[src/rtl/lsu_pkg.sv]
`default_nettype none
// ============================================================================
//  Module      : lsu_pkg
//  Description : Shared types and constants for the RV64 load/store unit:
//                FSM state enum, funct3 width codes and the access-error rule.
//  Revision    : 1.0  initial release
// ============================================================================
package lsu_pkg;

    typedef enum logic [1:0] {
        ST_IDLE = 2'd0,
        ST_RD   = 2'd1,
        ST_WR   = 2'd2,
        ST_RESP = 2'd3
    } lsu_state_e;

    // Load width/sign codes
    localparam logic [2:0] F3_LB  = 3'b000;
    localparam logic [2:0] F3_LH  = 3'b001;
    localparam logic [2:0] F3_LW  = 3'b010;
    localparam logic [2:0] F3_LD  = 3'b011;
    localparam logic [2:0] F3_LBU = 3'b100;
    localparam logic [2:0] F3_LHU = 3'b101;
    localparam logic [2:0] F3_LWU = 3'b110;

    // Store width codes
    localparam logic [2:0] F3_SB  = 3'b000;
    localparam logic [2:0] F3_SH  = 3'b001;
    localparam logic [2:0] F3_SW  = 3'b010;
    localparam logic [2:0] F3_SD  = 3'b011;

    // Misalignment for the access width, or a funct3 with no defined meaning.
    function automatic logic access_err(input logic       is_store,
                                        input logic [2:0] funct3,
                                        input logic [2:0] off);
        logic misaligned;
        case (funct3[1:0])
            2'b01:   misaligned = off[0];
            2'b10:   misaligned = (off[1:0] != 2'b00);
            2'b11:   misaligned = (off != 3'b000);
            default: misaligned = 1'b0;
        endcase
        return misaligned | (!is_store && (funct3 == 3'b111)) | (is_store && funct3[2]);
    endfunction

endpackage
`default_nettype wire

[src/rtl/lsu_align.sv]
`default_nettype none
// ============================================================================
//  Module      : lsu_align
//  Description : Combinational byte-lane logic: load extraction with sign or
//                zero extension, and store merge into a doubleword.
//  Revision    : 1.0  initial release
// ============================================================================
module lsu_align
    import lsu_pkg::*;
(
    input  logic [2:0]  funct3_i,
    input  logic [2:0]  off_i,
    input  logic [63:0] dword_i,
    input  logic [63:0] wdata_i,
    output logic [63:0] load_data_o,
    output logic [63:0] merge_data_o
);

    logic [5:0]  w_shamt;
    logic [63:0] w_shifted;
    logic [7:0]  w_base_en;
    logic [7:0]  w_byte_en;
    logic [63:0] w_bit_mask;

    assign w_shamt   = {off_i, 3'b000};
    assign w_shifted = dword_i >> w_shamt;

    // Select the addressed bytes and extend them to 64 bits.
    always_comb begin
        load_data_o = 64'd0;
        case (funct3_i)
            F3_LB:   load_data_o = {{56{w_shifted[7]}},  w_shifted[7:0]};
            F3_LH:   load_data_o = {{48{w_shifted[15]}}, w_shifted[15:0]};
            F3_LW:   load_data_o = {{32{w_shifted[31]}}, w_shifted[31:0]};
            F3_LD:   load_data_o = w_shifted;
            F3_LBU:  load_data_o = {56'd0, w_shifted[7:0]};
            F3_LHU:  load_data_o = {48'd0, w_shifted[15:0]};
            F3_LWU:  load_data_o = {32'd0, w_shifted[31:0]};
            default: load_data_o = 64'd0;
        endcase
    end

    // Replace the addressed byte lanes of the doubleword with store data.
    always_comb begin
        w_base_en = 8'h00;
        case ({1'b0, funct3_i[1:0]})
            F3_SB:   w_base_en = 8'h01;
            F3_SH:   w_base_en = 8'h03;
            F3_SW:   w_base_en = 8'h0F;
            F3_SD:   w_base_en = 8'hFF;
            default: w_base_en = 8'h00;
        endcase
        w_byte_en = w_base_en << off_i;
        for (int b = 0; b < 8; b++) begin
            w_bit_mask[8*b +: 8] = {8{w_byte_en[b]}};
        end
        merge_data_o = (dword_i & ~w_bit_mask) | ((wdata_i << w_shamt) & w_bit_mask);
    end

endmodule
`default_nettype wire

[src/rtl/load_store_unit.sv]
`default_nettype none
// ============================================================================
//  Module      : load_store_unit
//  Description : Single-outstanding RV64 load/store unit. Loads read one
//                doubleword; sub-doubleword stores read-modify-write; SD can
//                bypass the read. Misaligned/illegal accesses answer at once.
//  Revision    : 1.0  initial release
// ============================================================================
module load_store_unit
    import lsu_pkg::*;
#(
    parameter bit SD_BYPASS = 1'b1
) (
    input  logic        clk,
    input  logic        rst_n,
    input  logic        req_valid,
    output logic        req_ready,
    input  logic        req_is_store,
    input  logic [2:0]  req_funct3,
    input  logic [63:0] req_addr,
    input  logic [63:0] req_wdata,
    output logic        resp_valid,
    input  logic        resp_ready,
    output logic [63:0] resp_rdata,
    output logic        resp_err,
    output logic        mem_read,
    output logic        mem_write,
    output logic [63:0] mem_addr,
    output logic [63:0] mem_wdata,
    input  logic [63:0] mem_rdata
);

    lsu_state_e  state_q,    state_d;
    logic        is_store_q, is_store_d;
    logic [2:0]  funct3_q,   funct3_d;
    logic [63:0] addr_q,     addr_d;
    logic [63:0] wdata_q,    wdata_d;
    logic [63:0] buf_q,      buf_d;
    logic [63:0] rdata_q,    rdata_d;
    logic        err_q,      err_d;

    logic        w_acc_err;
    logic [63:0] w_align_dword;
    logic [63:0] w_load_data;
    logic [63:0] w_merge_data;

    assign w_acc_err = access_err(req_is_store, req_funct3, req_addr[2:0]);

    // Loads extract straight from the memory word during RD; merges use the buffer.
    assign w_align_dword = (state_q == ST_RD) ? mem_rdata : buf_q;

    lsu_align u_align (
        .funct3_i     (funct3_q),
        .off_i        (addr_q[2:0]),
        .dword_i      (w_align_dword),
        .wdata_i      (wdata_q),
        .load_data_o  (w_load_data),
        .merge_data_o (w_merge_data)
    );

    assign resp_rdata = rdata_q;
    assign resp_err   = err_q;

    // State and latched-request registers.
    always_ff @(posedge clk or negedge rst_n) begin
        if (!rst_n) begin
            state_q    <= ST_IDLE;
            is_store_q <= 1'b0;
            funct3_q   <= 3'd0;
            addr_q     <= 64'd0;
            wdata_q    <= 64'd0;
            buf_q      <= 64'd0;
            rdata_q    <= 64'd0;
            err_q      <= 1'b0;
        end else begin
            state_q    <= state_d;
            is_store_q <= is_store_d;
            funct3_q   <= funct3_d;
            addr_q     <= addr_d;
            wdata_q    <= wdata_d;
            buf_q      <= buf_d;
            rdata_q    <= rdata_d;
            err_q      <= err_d;
        end
    end

    // Next-state and output decode; memory enables are driven only in RD/WR.
    always_comb begin
        state_d    = state_q;
        is_store_d = is_store_q;
        funct3_d   = funct3_q;
        addr_d     = addr_q;
        wdata_d    = wdata_q;
        buf_d      = buf_q;
        rdata_d    = rdata_q;
        err_d      = err_q;
        req_ready  = 1'b0;
        resp_valid = 1'b0;
        mem_read   = 1'b0;
        mem_write  = 1'b0;
        mem_addr   = 64'd0;
        mem_wdata  = 64'd0;
        case (state_q)
            ST_IDLE: begin
                req_ready = 1'b1;
                if (req_valid) begin
                    is_store_d = req_is_store;
                    funct3_d   = req_funct3;
                    addr_d     = req_addr;
                    wdata_d    = req_wdata;
                    err_d      = w_acc_err;
                    rdata_d    = 64'd0;
                    if (w_acc_err) begin
                        state_d = ST_RESP;
                    end else if (req_is_store && SD_BYPASS && (req_funct3 == F3_SD)) begin
                        state_d = ST_WR;
                    end else begin
                        state_d = ST_RD;
                    end
                end
            end
            ST_RD: begin
                mem_read = 1'b1;
                mem_addr = {addr_q[63:3], 3'b000};
                buf_d    = mem_rdata;
                if (is_store_q) begin
                    state_d = ST_WR;
                end else begin
                    rdata_d = w_load_data;
                    state_d = ST_RESP;
                end
            end
            ST_WR: begin
                mem_write = 1'b1;
                mem_addr  = {addr_q[63:3], 3'b000};
                mem_wdata = w_merge_data;
                state_d   = ST_RESP;
            end
            ST_RESP: begin
                resp_valid = 1'b1;
                if (resp_ready) begin
                    state_d = ST_IDLE;
                end
            end
            default: state_d = ST_IDLE;
        endcase
    end

endmodule
`default_nettype wire

[config.mk]
export PLATFORM = ihp-sg13g2
export DESIGN_NAME = load_store_unit
export DESIGN_NICKNAME = d
export VERILOG_FILES = /design/src/rtl/lsu_pkg.sv /design/src/rtl/lsu_align.sv /design/src/rtl/load_store_unit.sv
export SDC_FILE = /design/constraint.sdc
export NUM_CORES = 1
export LEC_CHECK = 0
export BUFFER_PORTS_ARGS = -buffer_cell sg13g2_buf_2
export CAP_MARGIN = 10
export CELL_PAD_IN_SITES_DETAIL_PLACEMENT = 1
export CELL_PAD_IN_SITES_GLOBAL_PLACEMENT = 1
export CORE_MARGIN = 24
export CORE_UTILIZATION = 45
export CTS_CLUSTER_DIAMETER = 30
export CTS_CLUSTER_SIZE = 6
export DETAILED_ROUTE_END_ITERATION = 12
export GPL_TIMING_DRIVEN = 0
export HOLD_SLACK_MARGIN = 0.1
export PLACE_DENSITY = 0.88
export SYNTH_ARGS = -nofsm -noshare
export SYNTH_HDL_FRONTEND = slang
export SYNTH_SLANG_ARGS = --single-unit
[constraint.sdc]
create_clock -name clk -period 2.1 [get_ports clk]
set_input_delay 0 -clock clk [delete_from_list [all_inputs] [get_ports clk]]
set_output_delay 0 -clock clk [all_outputs]
set_load 0.005 [all_outputs]
==> results of run 1 <==
[worst min path at each step]
| stage | slack, ns | to | cells after the start | startpoint |
|---|---|---|---|---|
| 2_1_floorplan | 0.09 | state_q[0] | 2 | req_valid |
| 3_3_place_gp | 0.18 | state_q[0] | 3 | req_valid |
| 3_5_place_dp | 0.18 | state_q[0] | 3 | req_valid |
| 4_1_cts | 0.11 | addr_q[52] | 3 | req_addr[52] |
| 5_1_grt | 0.11 | wdata_q[62] | 3 | req_wdata[62] |
| 6_report | 0.16 | addr_q[3] | 3 | req_addr[3] |
[metrics by stage]
stage	utilization [%]	setup WS (ns)	total power [W]
finish	69.0	-0.0255	0.0407
global route	69.0	-0.0878	0.0415
CTS	67.6	0.0000406	0.0377
detailed placement	53.1	-0.645	0.0261
global placement	51.3	-1.34	0.0250
floorplan	-	0.638	0.0200
[where the power goes]
part	total [W]	switching [W]	internal (W)
Sequential	0.0115	0.00130	0.0102
Clock	0.0102	0.00291	0.00726
Combinational	0.0190	0.0103	0.00874
[state kept, by name (all words and copies together), names as in the netlist]
signal,flops
wdata_q,64
funct3_q,3
resp_err,1
state_q,2
addr_q,64
buf_q,64
is_store_q,1
resp_rdata,64
[cells in the mapped netlist, types with 20 or more instances]
cell type / count / area share, %
and2_1: 110 / 3.5
inv_1: 24 / 0.46
buf_1: 93 / 2.4
buf_2: 76 / 2.4
nor3_1: 34 / 1.1
nand2_1: 133 / 3.4
a221oi_1: 20 / 1.0
a22oi_1: 99 / 3.7
a21oi_1: 59 / 1.9
o21ai_1: 59 / 1.9
mux2_1: 310 / 20
mux4_1: 38 / 5.0
nor2_1: 115 / 2.9
buf_4: 33 / 1.7
dfrbpq_1: 263 / 45
[worst max-delay path, stage by stage (launching register included)]
cell,delay [ns]
dfrbpq_1,0.18
buf_2,0.10
buf_8,0.09
buf_4,0.11
buf_16,0.08
buf_8,0.09
buf_16,0.08
buf_8,0.08
buf_8,0.09
and2_2,0.12
a22oi_1,0.08
o21ai_1,0.19
o21ai_1,0.15
nor2_2,0.13
buf_2,0.12
[cells by family (layout without fill, tap and decap cells)]
group	Yosys count	count (layout)	synth area share (%)
other	1	4	0.0253
buffers and inverters	245	1154	8.54
muxes	348	348	24.6
AOI/OAI and AO/OA	240	240	8.61
and+or+nand+nor	460	460	13.3
DFF	263	263	44.9
[layer usage]
| layer | vias to the layer above | wire length (µm) | track usage, % |
|---|---|---|---|
| Metal3 | 1866 | 51800 | 25.4 |
| Metal4 | 176 | 19200 | 4.60 |
| Metal5 | - | 1550 | 0.374 |
| Metal2 | 9410 | 64400 | 45.5 |
| Metal1 | 7454 | - | - |
[final cells by class]
class / count / area (µm²) / share of cell area [%]
Buffer: 206 / 2710 / 6.24
Tie cell: 3 / 21.8 / 0.0501
Inverter: 25 / 152 / 0.351
Multi-Input combinational cell: 1048 / 13700 / 31.5
Timing Repair Buffer: 772 / 8990 / 20.7
Clock inverter: 39 / 281 / 0.647
Antenna cell: 1 / 5.44 / 0.0125
Clock buffer: 112 / 4730 / 10.9
Sequential cell: 263 / 12900 / 29.7
[repair_timing]
item                       in CTS  in global routing
hold buffers                  200                  0
hold endpoints to repair      224                  0
setup endpoints to repair     221                174
setup buffers                   3                 17
pin swaps                      13                 26
resized for setup             190                116
==> results.py, run 1 <==
metrics = {
    "timing": {
        "setup-tns-final_ns": -0.0919,
        "drv_slew": 0,
        "fmax_ghz": 0.470,
        "tightest_slew_ns": 0.432,
        "finalSetupViolCount": 6,
        "slew_headroom_pct": 82.8,
        "hold-worst-slack_ns": 0.161,
        "fin_skew_ns": 0.0135,
        "finalCriticalPeriod_ns": 2.13,
        "drv_fanout": 1,
        "finalHoldViolations": 0,
        "fin_ws_ns": -0.0255,
        "period_share_pct": 101,
    },
    "run": {
        "maxCapViolCount": 0,
    },
    "place": {
        "dp_cells": 2111,
        "dpl.hpwl_um": 83200,
        "gp_congestion": 0.622,
        "port_buffers": 393,
        "placed_cell_area_um2": 33400,
    },
    "synthesis": {
        "synth_cells": 1557,
        "synth_area_per_cell_um2": 18.4,
        "synthFlopType": "dfrbpq_1",
        "ys_warn_count": 1,
        "synth_seq_area_share_pct": 44.9,
        "synth_cell_types": 34,
        "syn_area_um2": 28700,
        "ys_ff_latch": 263,
    },
    "routing": {
        "drtPass1Iterations": 6,
        "wl_per_cell_um": 55.5,
        "drc_errors": 0,
        "wl_um": 137000,
        "antenna_left": 0,
        "dr_total_vias": 18906,
        "viasPerCell": 7.66,
        "drtIter0Drc": 2538,
    },
    "clock_tree": {
        "clkTransAtPathRegs_ns": 0.03,
        "insertion_delay_ns": 0.41,
        "clk_path_buf_depth": 3,
        "clock_sinks": 263,
        "htreeDepth": 4,
        "cts_tree": "done",
        "root_buffer": "buf_8",
        "cts_buffers": 92,
    },
    "critical_path": {
        "cp-endpoint": "mem_wdata[33]",
        "reg2reg_from": "state_q[1]",
        "required_ns": 2.10,
        "startpoint_type": "register",
        "arrival_ns": 2.13,
        "cp-end-kind": "primary output",
        "path_class": "reg -> out",
        "regToRegEndpoint": "resp_rdata[63]",
        "worstPathMaxFanout": 8,
        "crit_start": "addr_q[2]",
        "reg2reg_slack_ns": -0.01,
        "r2r_cells": 13,
    },
    "floorplanning": {
        "core_um2": 63000,
        "tap_cells": 0,
        "placementRows": 66,
        "io_pins": 397,
        "start_util_pct": 45.6,
        "dieWidth_um": 301,
        "dieArea_um2": 90400,
        "fp.dieH_um": 301,
    },
    "power_and_ir_drop": {
        "p_leak_nw": 1430,
        "ir_drop_v": 0.0208,
        "p_per_area_nw_per_um2": 936,
    },
    "grt": {
        "grt_remaining_overflow": 0,
        "grt_antenna_before_repair": 1,
        "grt_pass1_vias": 18047,
        "grtUsageTotal_pct": 18.3,
        "grt_max_degree": 17,
        "grt_pass1_wl_um": 178000,
    },
    "cells_and_area": {
        "final_common_cell": "buf_2",
        "fin_cells": 2469,
        "mostFrequentLayoutCells": "buf_2 (460), mux2_1 (301), dfrbpq_1 (260)",
        "num-fill-cells": 3586,
        "final_area_um2": 43500,
        "nets": 2611,
        "syn_to_final_growth_pct": 51.4,
        "drive_gt1_share_pct": 33.1,
    },
    "outcome": {
        "violations": "max-fanout violations, negative setup slack",
        "status": "finished, violations left",
    },
    "min_path": {
        "hold_class": "in -> reg",
    },
}
Power figures use the tool's default switching activity.
==> run 2, diff against run 1 <==
BUFFER_PORTS_ARGS = -buffer_cell sg13g2_buf_1   (was -buffer_cell sg13g2_buf_2)
SYNTH_HIERARCHICAL = 1   (was default)
TNS_END_PERCENT = 50   (was default)
==> run 2 against run 1 <==
Against the previous run:
- the run still ends with max-fanout violations, negative setup slack unresolved
- worst setup slack worse by 0.11 ns
- maximum frequency down 5.1%
- clock power is essentially flat
- clock-buffer cell count is 4 lower
- final cell count shrank 4.5%
- routed wire length shrank 3.4%
- first-iteration DRC count fell by 4.8%
- critical path type is now reg -> reg
- worst hold slack got worse by 0.012 ns
==> results.py, run 2 <==
metrics = {
    "floorplanning": {
        "dieWidth_um": 298,
        "placementRows": 65,
        "tap_cells": 0,
        "dieArea_um2": 88700,
        "core_um2": 61300,
        "start_util_pct": 45.8,
        "io_pins": 397,
        "fp.dieH_um": 298,
    },
    "synthesis": {
        "synth_cells": 1400,
        "synthFlopType": "dfrbpq_1",
        "synth_top_area_cell": "dfrbpq_1",
        "ys_top_cells_by_area": "dfrbpq_1 (46%), mux2_1 (24%), and2_1 (6.5%)",
        "synth_cell_types": 33,
        "ys_ff_latch": 263,
        "synth_most_common_cell": "mux2_1",
        "syn_area_um2": 28100,
        "synth.top_cell.area_share_pct": 45.9,
        "ys_warn_count": 4,
        "synth_area_per_cell_um2": 20.1,
        "synth_seq_area_share_pct": 45.9,
        "synth_common_cells": "mux2_1 (368), dfrbpq_1 (263), and2_1 (202), a21o_1 (73), nand2_1 (65)",
    },
    "outcome": {
        "status": "finished, violations left",
        "violations": "max-fanout violations, negative setup slack",
    },
    "critical_path": {
        "arrival_ns": 2.53,
        "cp-endpoint": "resp_rdata[30]",
        "crit_start": "state_q[1]",
        "reg2reg_from": "state_q[1]",
        "startpoint_type": "register",
        "r2r_cells": 16,
        "reg2reg_slack_ns": -0.14,
        "required_ns": 2.39,
        "cp-end-kind": "register",
        "regToRegEndpoint": "resp_rdata[30]",
        "path_class": "reg -> reg",
        "worstPathMaxFanout": 5,
    },
    "timing": {
        "fmax_ghz": 0.446,
        "rsz0062_at_grt": "yes",
        "drv_slew": 0,
        "finalSetupViolCount": 43,
        "fin_ws_ns": -0.140,
        "drv_fanout": 1,
        "fin_skew_ns": 0.0139,
        "finalCriticalPeriod_ns": 2.24,
        "slew_headroom_pct": 79.7,
        "tightest_slew_ns": 0.508,
        "period_share_pct": 107,
        "finalHoldViolations": 0,
    },
    "clock_tree": {
        "cts_buffers": 90,
        "htreeDepth": 4,
        "clkTransAtPathRegs_ns": 0.02,
        "insertion_delay_ns": 0.41,
        "cts_tree": "done",
        "clock_sinks": 263,
        "root_buffer": "buf_8",
        "clk_path_buf_depth": 3,
    },
    "routing": {
        "wl_metal2_um": 60900,
        "antenna_left": 0,
        "dr_total_vias": 18179,
        "wl_per_cell_um": 56.1,
        "metal3_length_um": 49400,
        "drtIter0Drc": 2415,
        "viasPerCell": 7.71,
        "wl_um": 132000,
        "drtPass1Iterations": 5,
        "wl_metal4_um": 20800,
        "drc_errors": 0,
    },
    "cells_and_area": {
        "final_common_cell": "buf_1",
        "nets": 2500,
        "antenna_cells": 0,
        "syn_to_final_growth_pct": 49.0,
        "mostFrequentLayoutCells": "buf_1 (569), mux2_1 (351), dfrbpq_1 (260)",
        "drive_gt1_share_pct": 14.6,
        "final_core_util_pct": 68.2,
    },
    "grt": {
        "grt_pass1_wl_um": 164000,
        "grt_antenna_before_repair": 0,
        "grtUsageTotal_pct": 17.0,
        "grt_pass1_vias": 16922,
        "grt_max_degree": 17,
        "grt_remaining_overflow": 0,
    },
    "run": {
        "maxCapViolCount": 0,
    },
    "place": {
        "preCtsSetupSlack_ns": -1.15,
        "port_buffers": 393,
        "dpl.hpwl_um": 75900,
        "gp_congestion": 0.603,
    },
    "power_and_ir_drop": {
        "ir_drop_v": 0.0172,
        "p_per_area_nw_per_um2": 970,
        "p_leak_nw": 1380,
    },
    "min_path": {
        "hold_class": "in -> reg",
    },
}
[run 2: changes by cell type after synthesis, moves of 61 or more]
cell,previous run,this run
nand2_1,133,65
a21o_1,3,73
and2_1,110,202
buf_1,93,28
a22oi_1,99,38
nor2_1,115,14
[run 2: worst min-delay path by stage]
| stage | start | endpoint | depth (start not counted) |
|---|---|---|---|
| finish | req_wdata[38] | wdata_q[38] | 3 |
| global route | req_addr[49] | addr_q[49] | 3 |
| CTS | req_wdata[51] | wdata_q[51] | 3 |
| detailed placement | req_wdata[49] | wdata_q[49] | 2 |
| global placement | req_addr[13] | addr_q[13] | 2 |
| floorplan | rst_n | addr_q[0] | 0 |
[run 2: critical path, stage by stage (launching register included)]
cell and delay, ns:
dfrbpq_2 0.19, nand2b_2 0.14, buf_8 0.10, buf_16 0.09
buf_16 0.08, buf_16 0.07, mux2_2 0.16, mux2_1 0.17
mux4_1 0.25, a22oi_1 0.16, buf_4 0.16, buf_8 0.09
buf_16 0.07, buf_1 0.10, o21ai_1 0.09, and2_1 0.11
a21o_1 0.11
[run 2: cell families after synthesis]
family,count (synthesis),share of synthesized area (%)
compound gates,204,7.79
buf+inv,147,5.88
flops,263,45.9
mux,402,28.3
other cells,1,0.0258
simple gates,383,12.1
[run 2: cell type report]
type                            instances  area (µm²)
Fill cell                            3547       19500
Sequential cell                       263       12900
Clock inverter                         41         283
Tie cell                                3        21.8
Multi-Input combinational cell        989       13600
Inverter                               21         118
Timing Repair Buffer                  808        8420
Clock buffer                          108        4640
Buffer                                124        1840
[run 2: timing repair]
item / 4_1_cts / 5_1_grt
hold endpoints to repair: 202 / 0
setup buffers: 32 / 36
hold buffers: 201 / 0
setup endpoints to repair: 127 / 153
gates resized for setup: 96 / 112
pin swaps: 3 / 19
[run 2: per-layer routing]
layer	track usage, %	share of wire, %	vias to the layer above
Metal5	0.131	0.77	-
Metal4	3.78	16	120
Metal3	23.5	37	1931
Metal2	43.2	46	9090
Metal1	-	-	7038
[run 2: per-stage QoR]
stage	instances	setup TNS (ns)	instance area (µm²)	hold WS (ns)	power (W)
finish	2357	-2.75	41800	0.148	0.0406
global route	2357	-6.49	41800	0.124	0.0413
CTS	2329	-0.277	41100	0.105	0.0369
detailed placement	1948	-54.31	32100	0.192	0.0259
global placement	1795	-1076.01	30900	0.189	0.0250
floorplan	1402	0	28100	0.0970	0.0204
[run 2: power by group]
| group | switching [W] | internal (W) | total (W) |
|---|---|---|---|
| registers | 0.00135 | 0.0101 | 0.0114 |
| logic | 0.0103 | 0.00885 | 0.0191 |
| clock network | 0.00290 | 0.00712 | 0.0100 |
==> run 3, diff against run 2 <==
--- a/config.mk
+++ b/config.mk
@@ -10,4 +10,5 @@
 export CELL_PAD_IN_SITES_DETAIL_PLACEMENT = 1
 export CELL_PAD_IN_SITES_GLOBAL_PLACEMENT = 1
+export CORE_ASPECT_RATIO = 1.1
 export CORE_MARGIN = 24
 export CORE_UTILIZATION = 45
==> constraint.sdc (replaced) <==
create_clock -name clk -period 2.1 [get_ports clk]
set_input_delay 0.105 -clock clk [delete_from_list [all_inputs] [get_ports clk]]
set_output_delay 0.105 -clock clk [all_outputs]
set_load 0.005 [all_outputs]
==> run 3 against run 2 <==
Against the previous run:
- the run still ends with max-fanout violations, negative setup slack unresolved
- sequential power about the same
- routed wire length is 17% higher
- worst hold slack lost 0.0080 ns
- non-clock buffer count is 7 lower
- final cell count down 0.51%
- critical path type unchanged
- highest routed layer unchanged
==> results.py, run 3 (synthesis results as in run 2) <==
metrics = {
    "floorplanning": {
        "dieArea_um2": 88700,
        "placementRows": 68,
        "dieWidth_um": 286,
        "start_util_pct": 45.9,
        "fp.dieH_um": 310,
        "core_um2": 61200,
        "tap_cells": 0,
        "io_pins": 397,
    },
    "outcome": {
        "violations": "max-fanout violations, negative setup slack",
        "status": "finished, violations left",
    },
    "clock_tree": {
        "clock_sinks": 263,
        "root_buffer": "buf_8",
        "cts_tree": "done",
        "clkTransAtPathRegs_ns": 0.02,
        "htreeDepth": 4,
        "clk_path_buf_depth": 3,
        "insertion_delay_ns": 0.43,
        "cts_buffers": 85,
    },
    "routing": {
        "antenna_left": 0,
        "drtIter0Drc": 3316,
        "drtPass1Iterations": 7,
        "wl_per_cell_um": 66.1,
        "viasPerCell": 8.37,
        "wl_um": 155000,
        "drc_errors": 0,
        "dr_total_vias": 19624,
    },
    "cells_and_area": {
        "drive_gt1_share_pct": 15.7,
        "final_common_cell": "buf_1",
        "final_area_um2": 42000,
        "final_core_util_pct": 68.6,
        "fin_cells": 2345,
        "syn_to_final_growth_pct": 49.6,
        "nets": 2488,
        "mostFrequentLayoutCells": "buf_1 (552), mux2_1 (345), dfrbpq_1 (256)",
    },
    "run": {
        "maxCapViolCount": 0,
    },
    "grt": {
        "grt_antenna_before_repair": 1,
        "grt_remaining_overflow": 0,
        "grt_pass1_vias": 17316,
        "grtUsageTotal_pct": 17.7,
        "grt_pass1_wl_um": 171000,
        "grt_max_degree": 17,
    },
    "critical_path": {
        "crit_chain": "nand2b_2 -> buf_8 -> buf_16 -> buf_4 -> buf_8 -> mux2_2 -> mux2_2 -> mux4_1 -> a22oi_1 -> buf_4 -> buf_16 -> buf_16 -> buf_16 -> buf_16 -> nand3_1 -> and2_2 -> a21o_1",
        "cpLargestDelayFamily": "buffers and inverters",
        "slowest_stage": "dfrbpq_2",
        "path_class": "reg -> reg",
        "slowest_delay_ns": 0.24,
        "crit_start": "state_q[0]",
        "r2r_cells": 17,
        "cp-endpoint": "resp_rdata[47]",
        "critPathBufInv": 9,
        "regToRegEndpoint": "resp_rdata[47]",
        "startpoint_type": "register",
        "cp-end-kind": "register",
        "worstPathMaxFanout": 8,
        "crit_cells": 17,
        "required_ns": 2.39,
        "reg2reg_slack_ns": -0.33,
        "arrival_ns": 2.72,
        "reg2reg_from": "state_q[0]",
        "cp_common_cell": "buf_16",
    },
    "timing": {
        "drv_slew": 0,
        "fin_skew_ns": 0.0265,
        "finalSetupViolCount": 139,
        "fin_ws_ns": -0.333,
        "period_share_pct": 116,
        "slew_headroom_pct": 79.8,
        "rsz0062_at_grt": "yes",
        "setup-tns-final_ns": -16.04,
        "fmax_ghz": 0.411,
        "finalHoldViolations": 0,
        "finalCriticalPeriod_ns": 2.43,
        "drv_fanout": 1,
        "tightest_slew_ns": 0.507,
    },
    "power_and_ir_drop": {
        "ir_drop_v": 0.0272,
        "total_power_w": 0.0424,
        "p_leak_nw": 1360,
        "p_per_area_nw_per_um2": 1010,
    },
    "min_path": {
        "worstHoldStart": "mem_rdata[39]",
        "holdPathStages": 3,
        "hold_class": "in -> reg",
    },
    "place": {
        "gp_congestion": 0.603,
        "dp_cells": 1945,
        "port_buffers": 393,
        "placed_cell_area_um2": 32000,
        "dpl.hpwl_um": 75300,
    },
}
## run 3: cell types whose count changed in the layout (fill, tap and decap cells not counted), moves of 5 or more
cell | previous run | this run
buf_16 | 115 | 120
a21oi_2 | 2 | 11
mux2_1 | 351 | 345
inv_2 | 23 | 16
buf_1 | 569 | 552
a21oi_1 | 40 | 31
mux2_2 | 18 | 24
buf_4 | 38 | 43
## run 3: cell type report
| cell class | instances | area [µm²] |
|---|---|---|
| multi-input cells | 989 | 13700 |
| inverters | 21 | 123 |
| diodes | 1 | 5.44 |
| tie cells | 3 | 21.8 |
| flip-flops and latches | 263 | 12900 |
| plain buffers | 124 | 1910 |
| clock buffers | 102 | 4500 |
| repair buffers | 801 | 8570 |
| fillers | 3534 | 19200 |
| clock inverters | 41 | 281 |
## run 3: worst min-delay path, stage by stage
cell and delay [ns]:
buf_1 0.06, mux2_2 0.19, buf_1 0.14
## run 3: stage by stage
stage | setup slack, ns | hold WS [ns]
after detailed placement | -1.12 | 0.297
after global routing | -0.369 | 0.113
after CTS | -0.0902 | 0.148
after global placement | -4.18 | 0.294
after floorplan | 0.218 | 0.202
final | -0.333 | 0.140
## run 3: what timing repair did
action | in CTS | in global routing
hold buffers | 198 | 0
setup buffers | 23 | 40
endpoints found under the hold margin | 198 | 0
setup endpoints to repair | 128 | 166
pin swaps | 7 | 16
resized for setup | 126 | 142
## run 3: how the worst min path moves through the flow
| stage | slack (ns) | end |
|---|---|---|
| floorplan | 0.20 | addr_q[0] |
| global placement | 0.29 | wdata_q[40] |
| detailed placement | 0.30 | wdata_q[12] |
| CTS | 0.15 | buf_q[39] |
| global route | 0.11 | buf_q[39] |
| finish | 0.14 | buf_q[39] |
## run 3: where the power goes
part,switching [W],internal (W)
Sequential,0.00157,0.0101
Clock,0.00308,0.00692
Combinational,0.0117,0.00909
Total,0.0163,0.0261
## run 3: routing by layer
metal,GRT usage [%],up-vias,wire length (µm)
Metal1,-,7013,-
Metal2,44.9,9779,64700
Metal3,24.3,2610,56700
Metal4,4.00,222,32500
Metal5,0.0855,-,1190
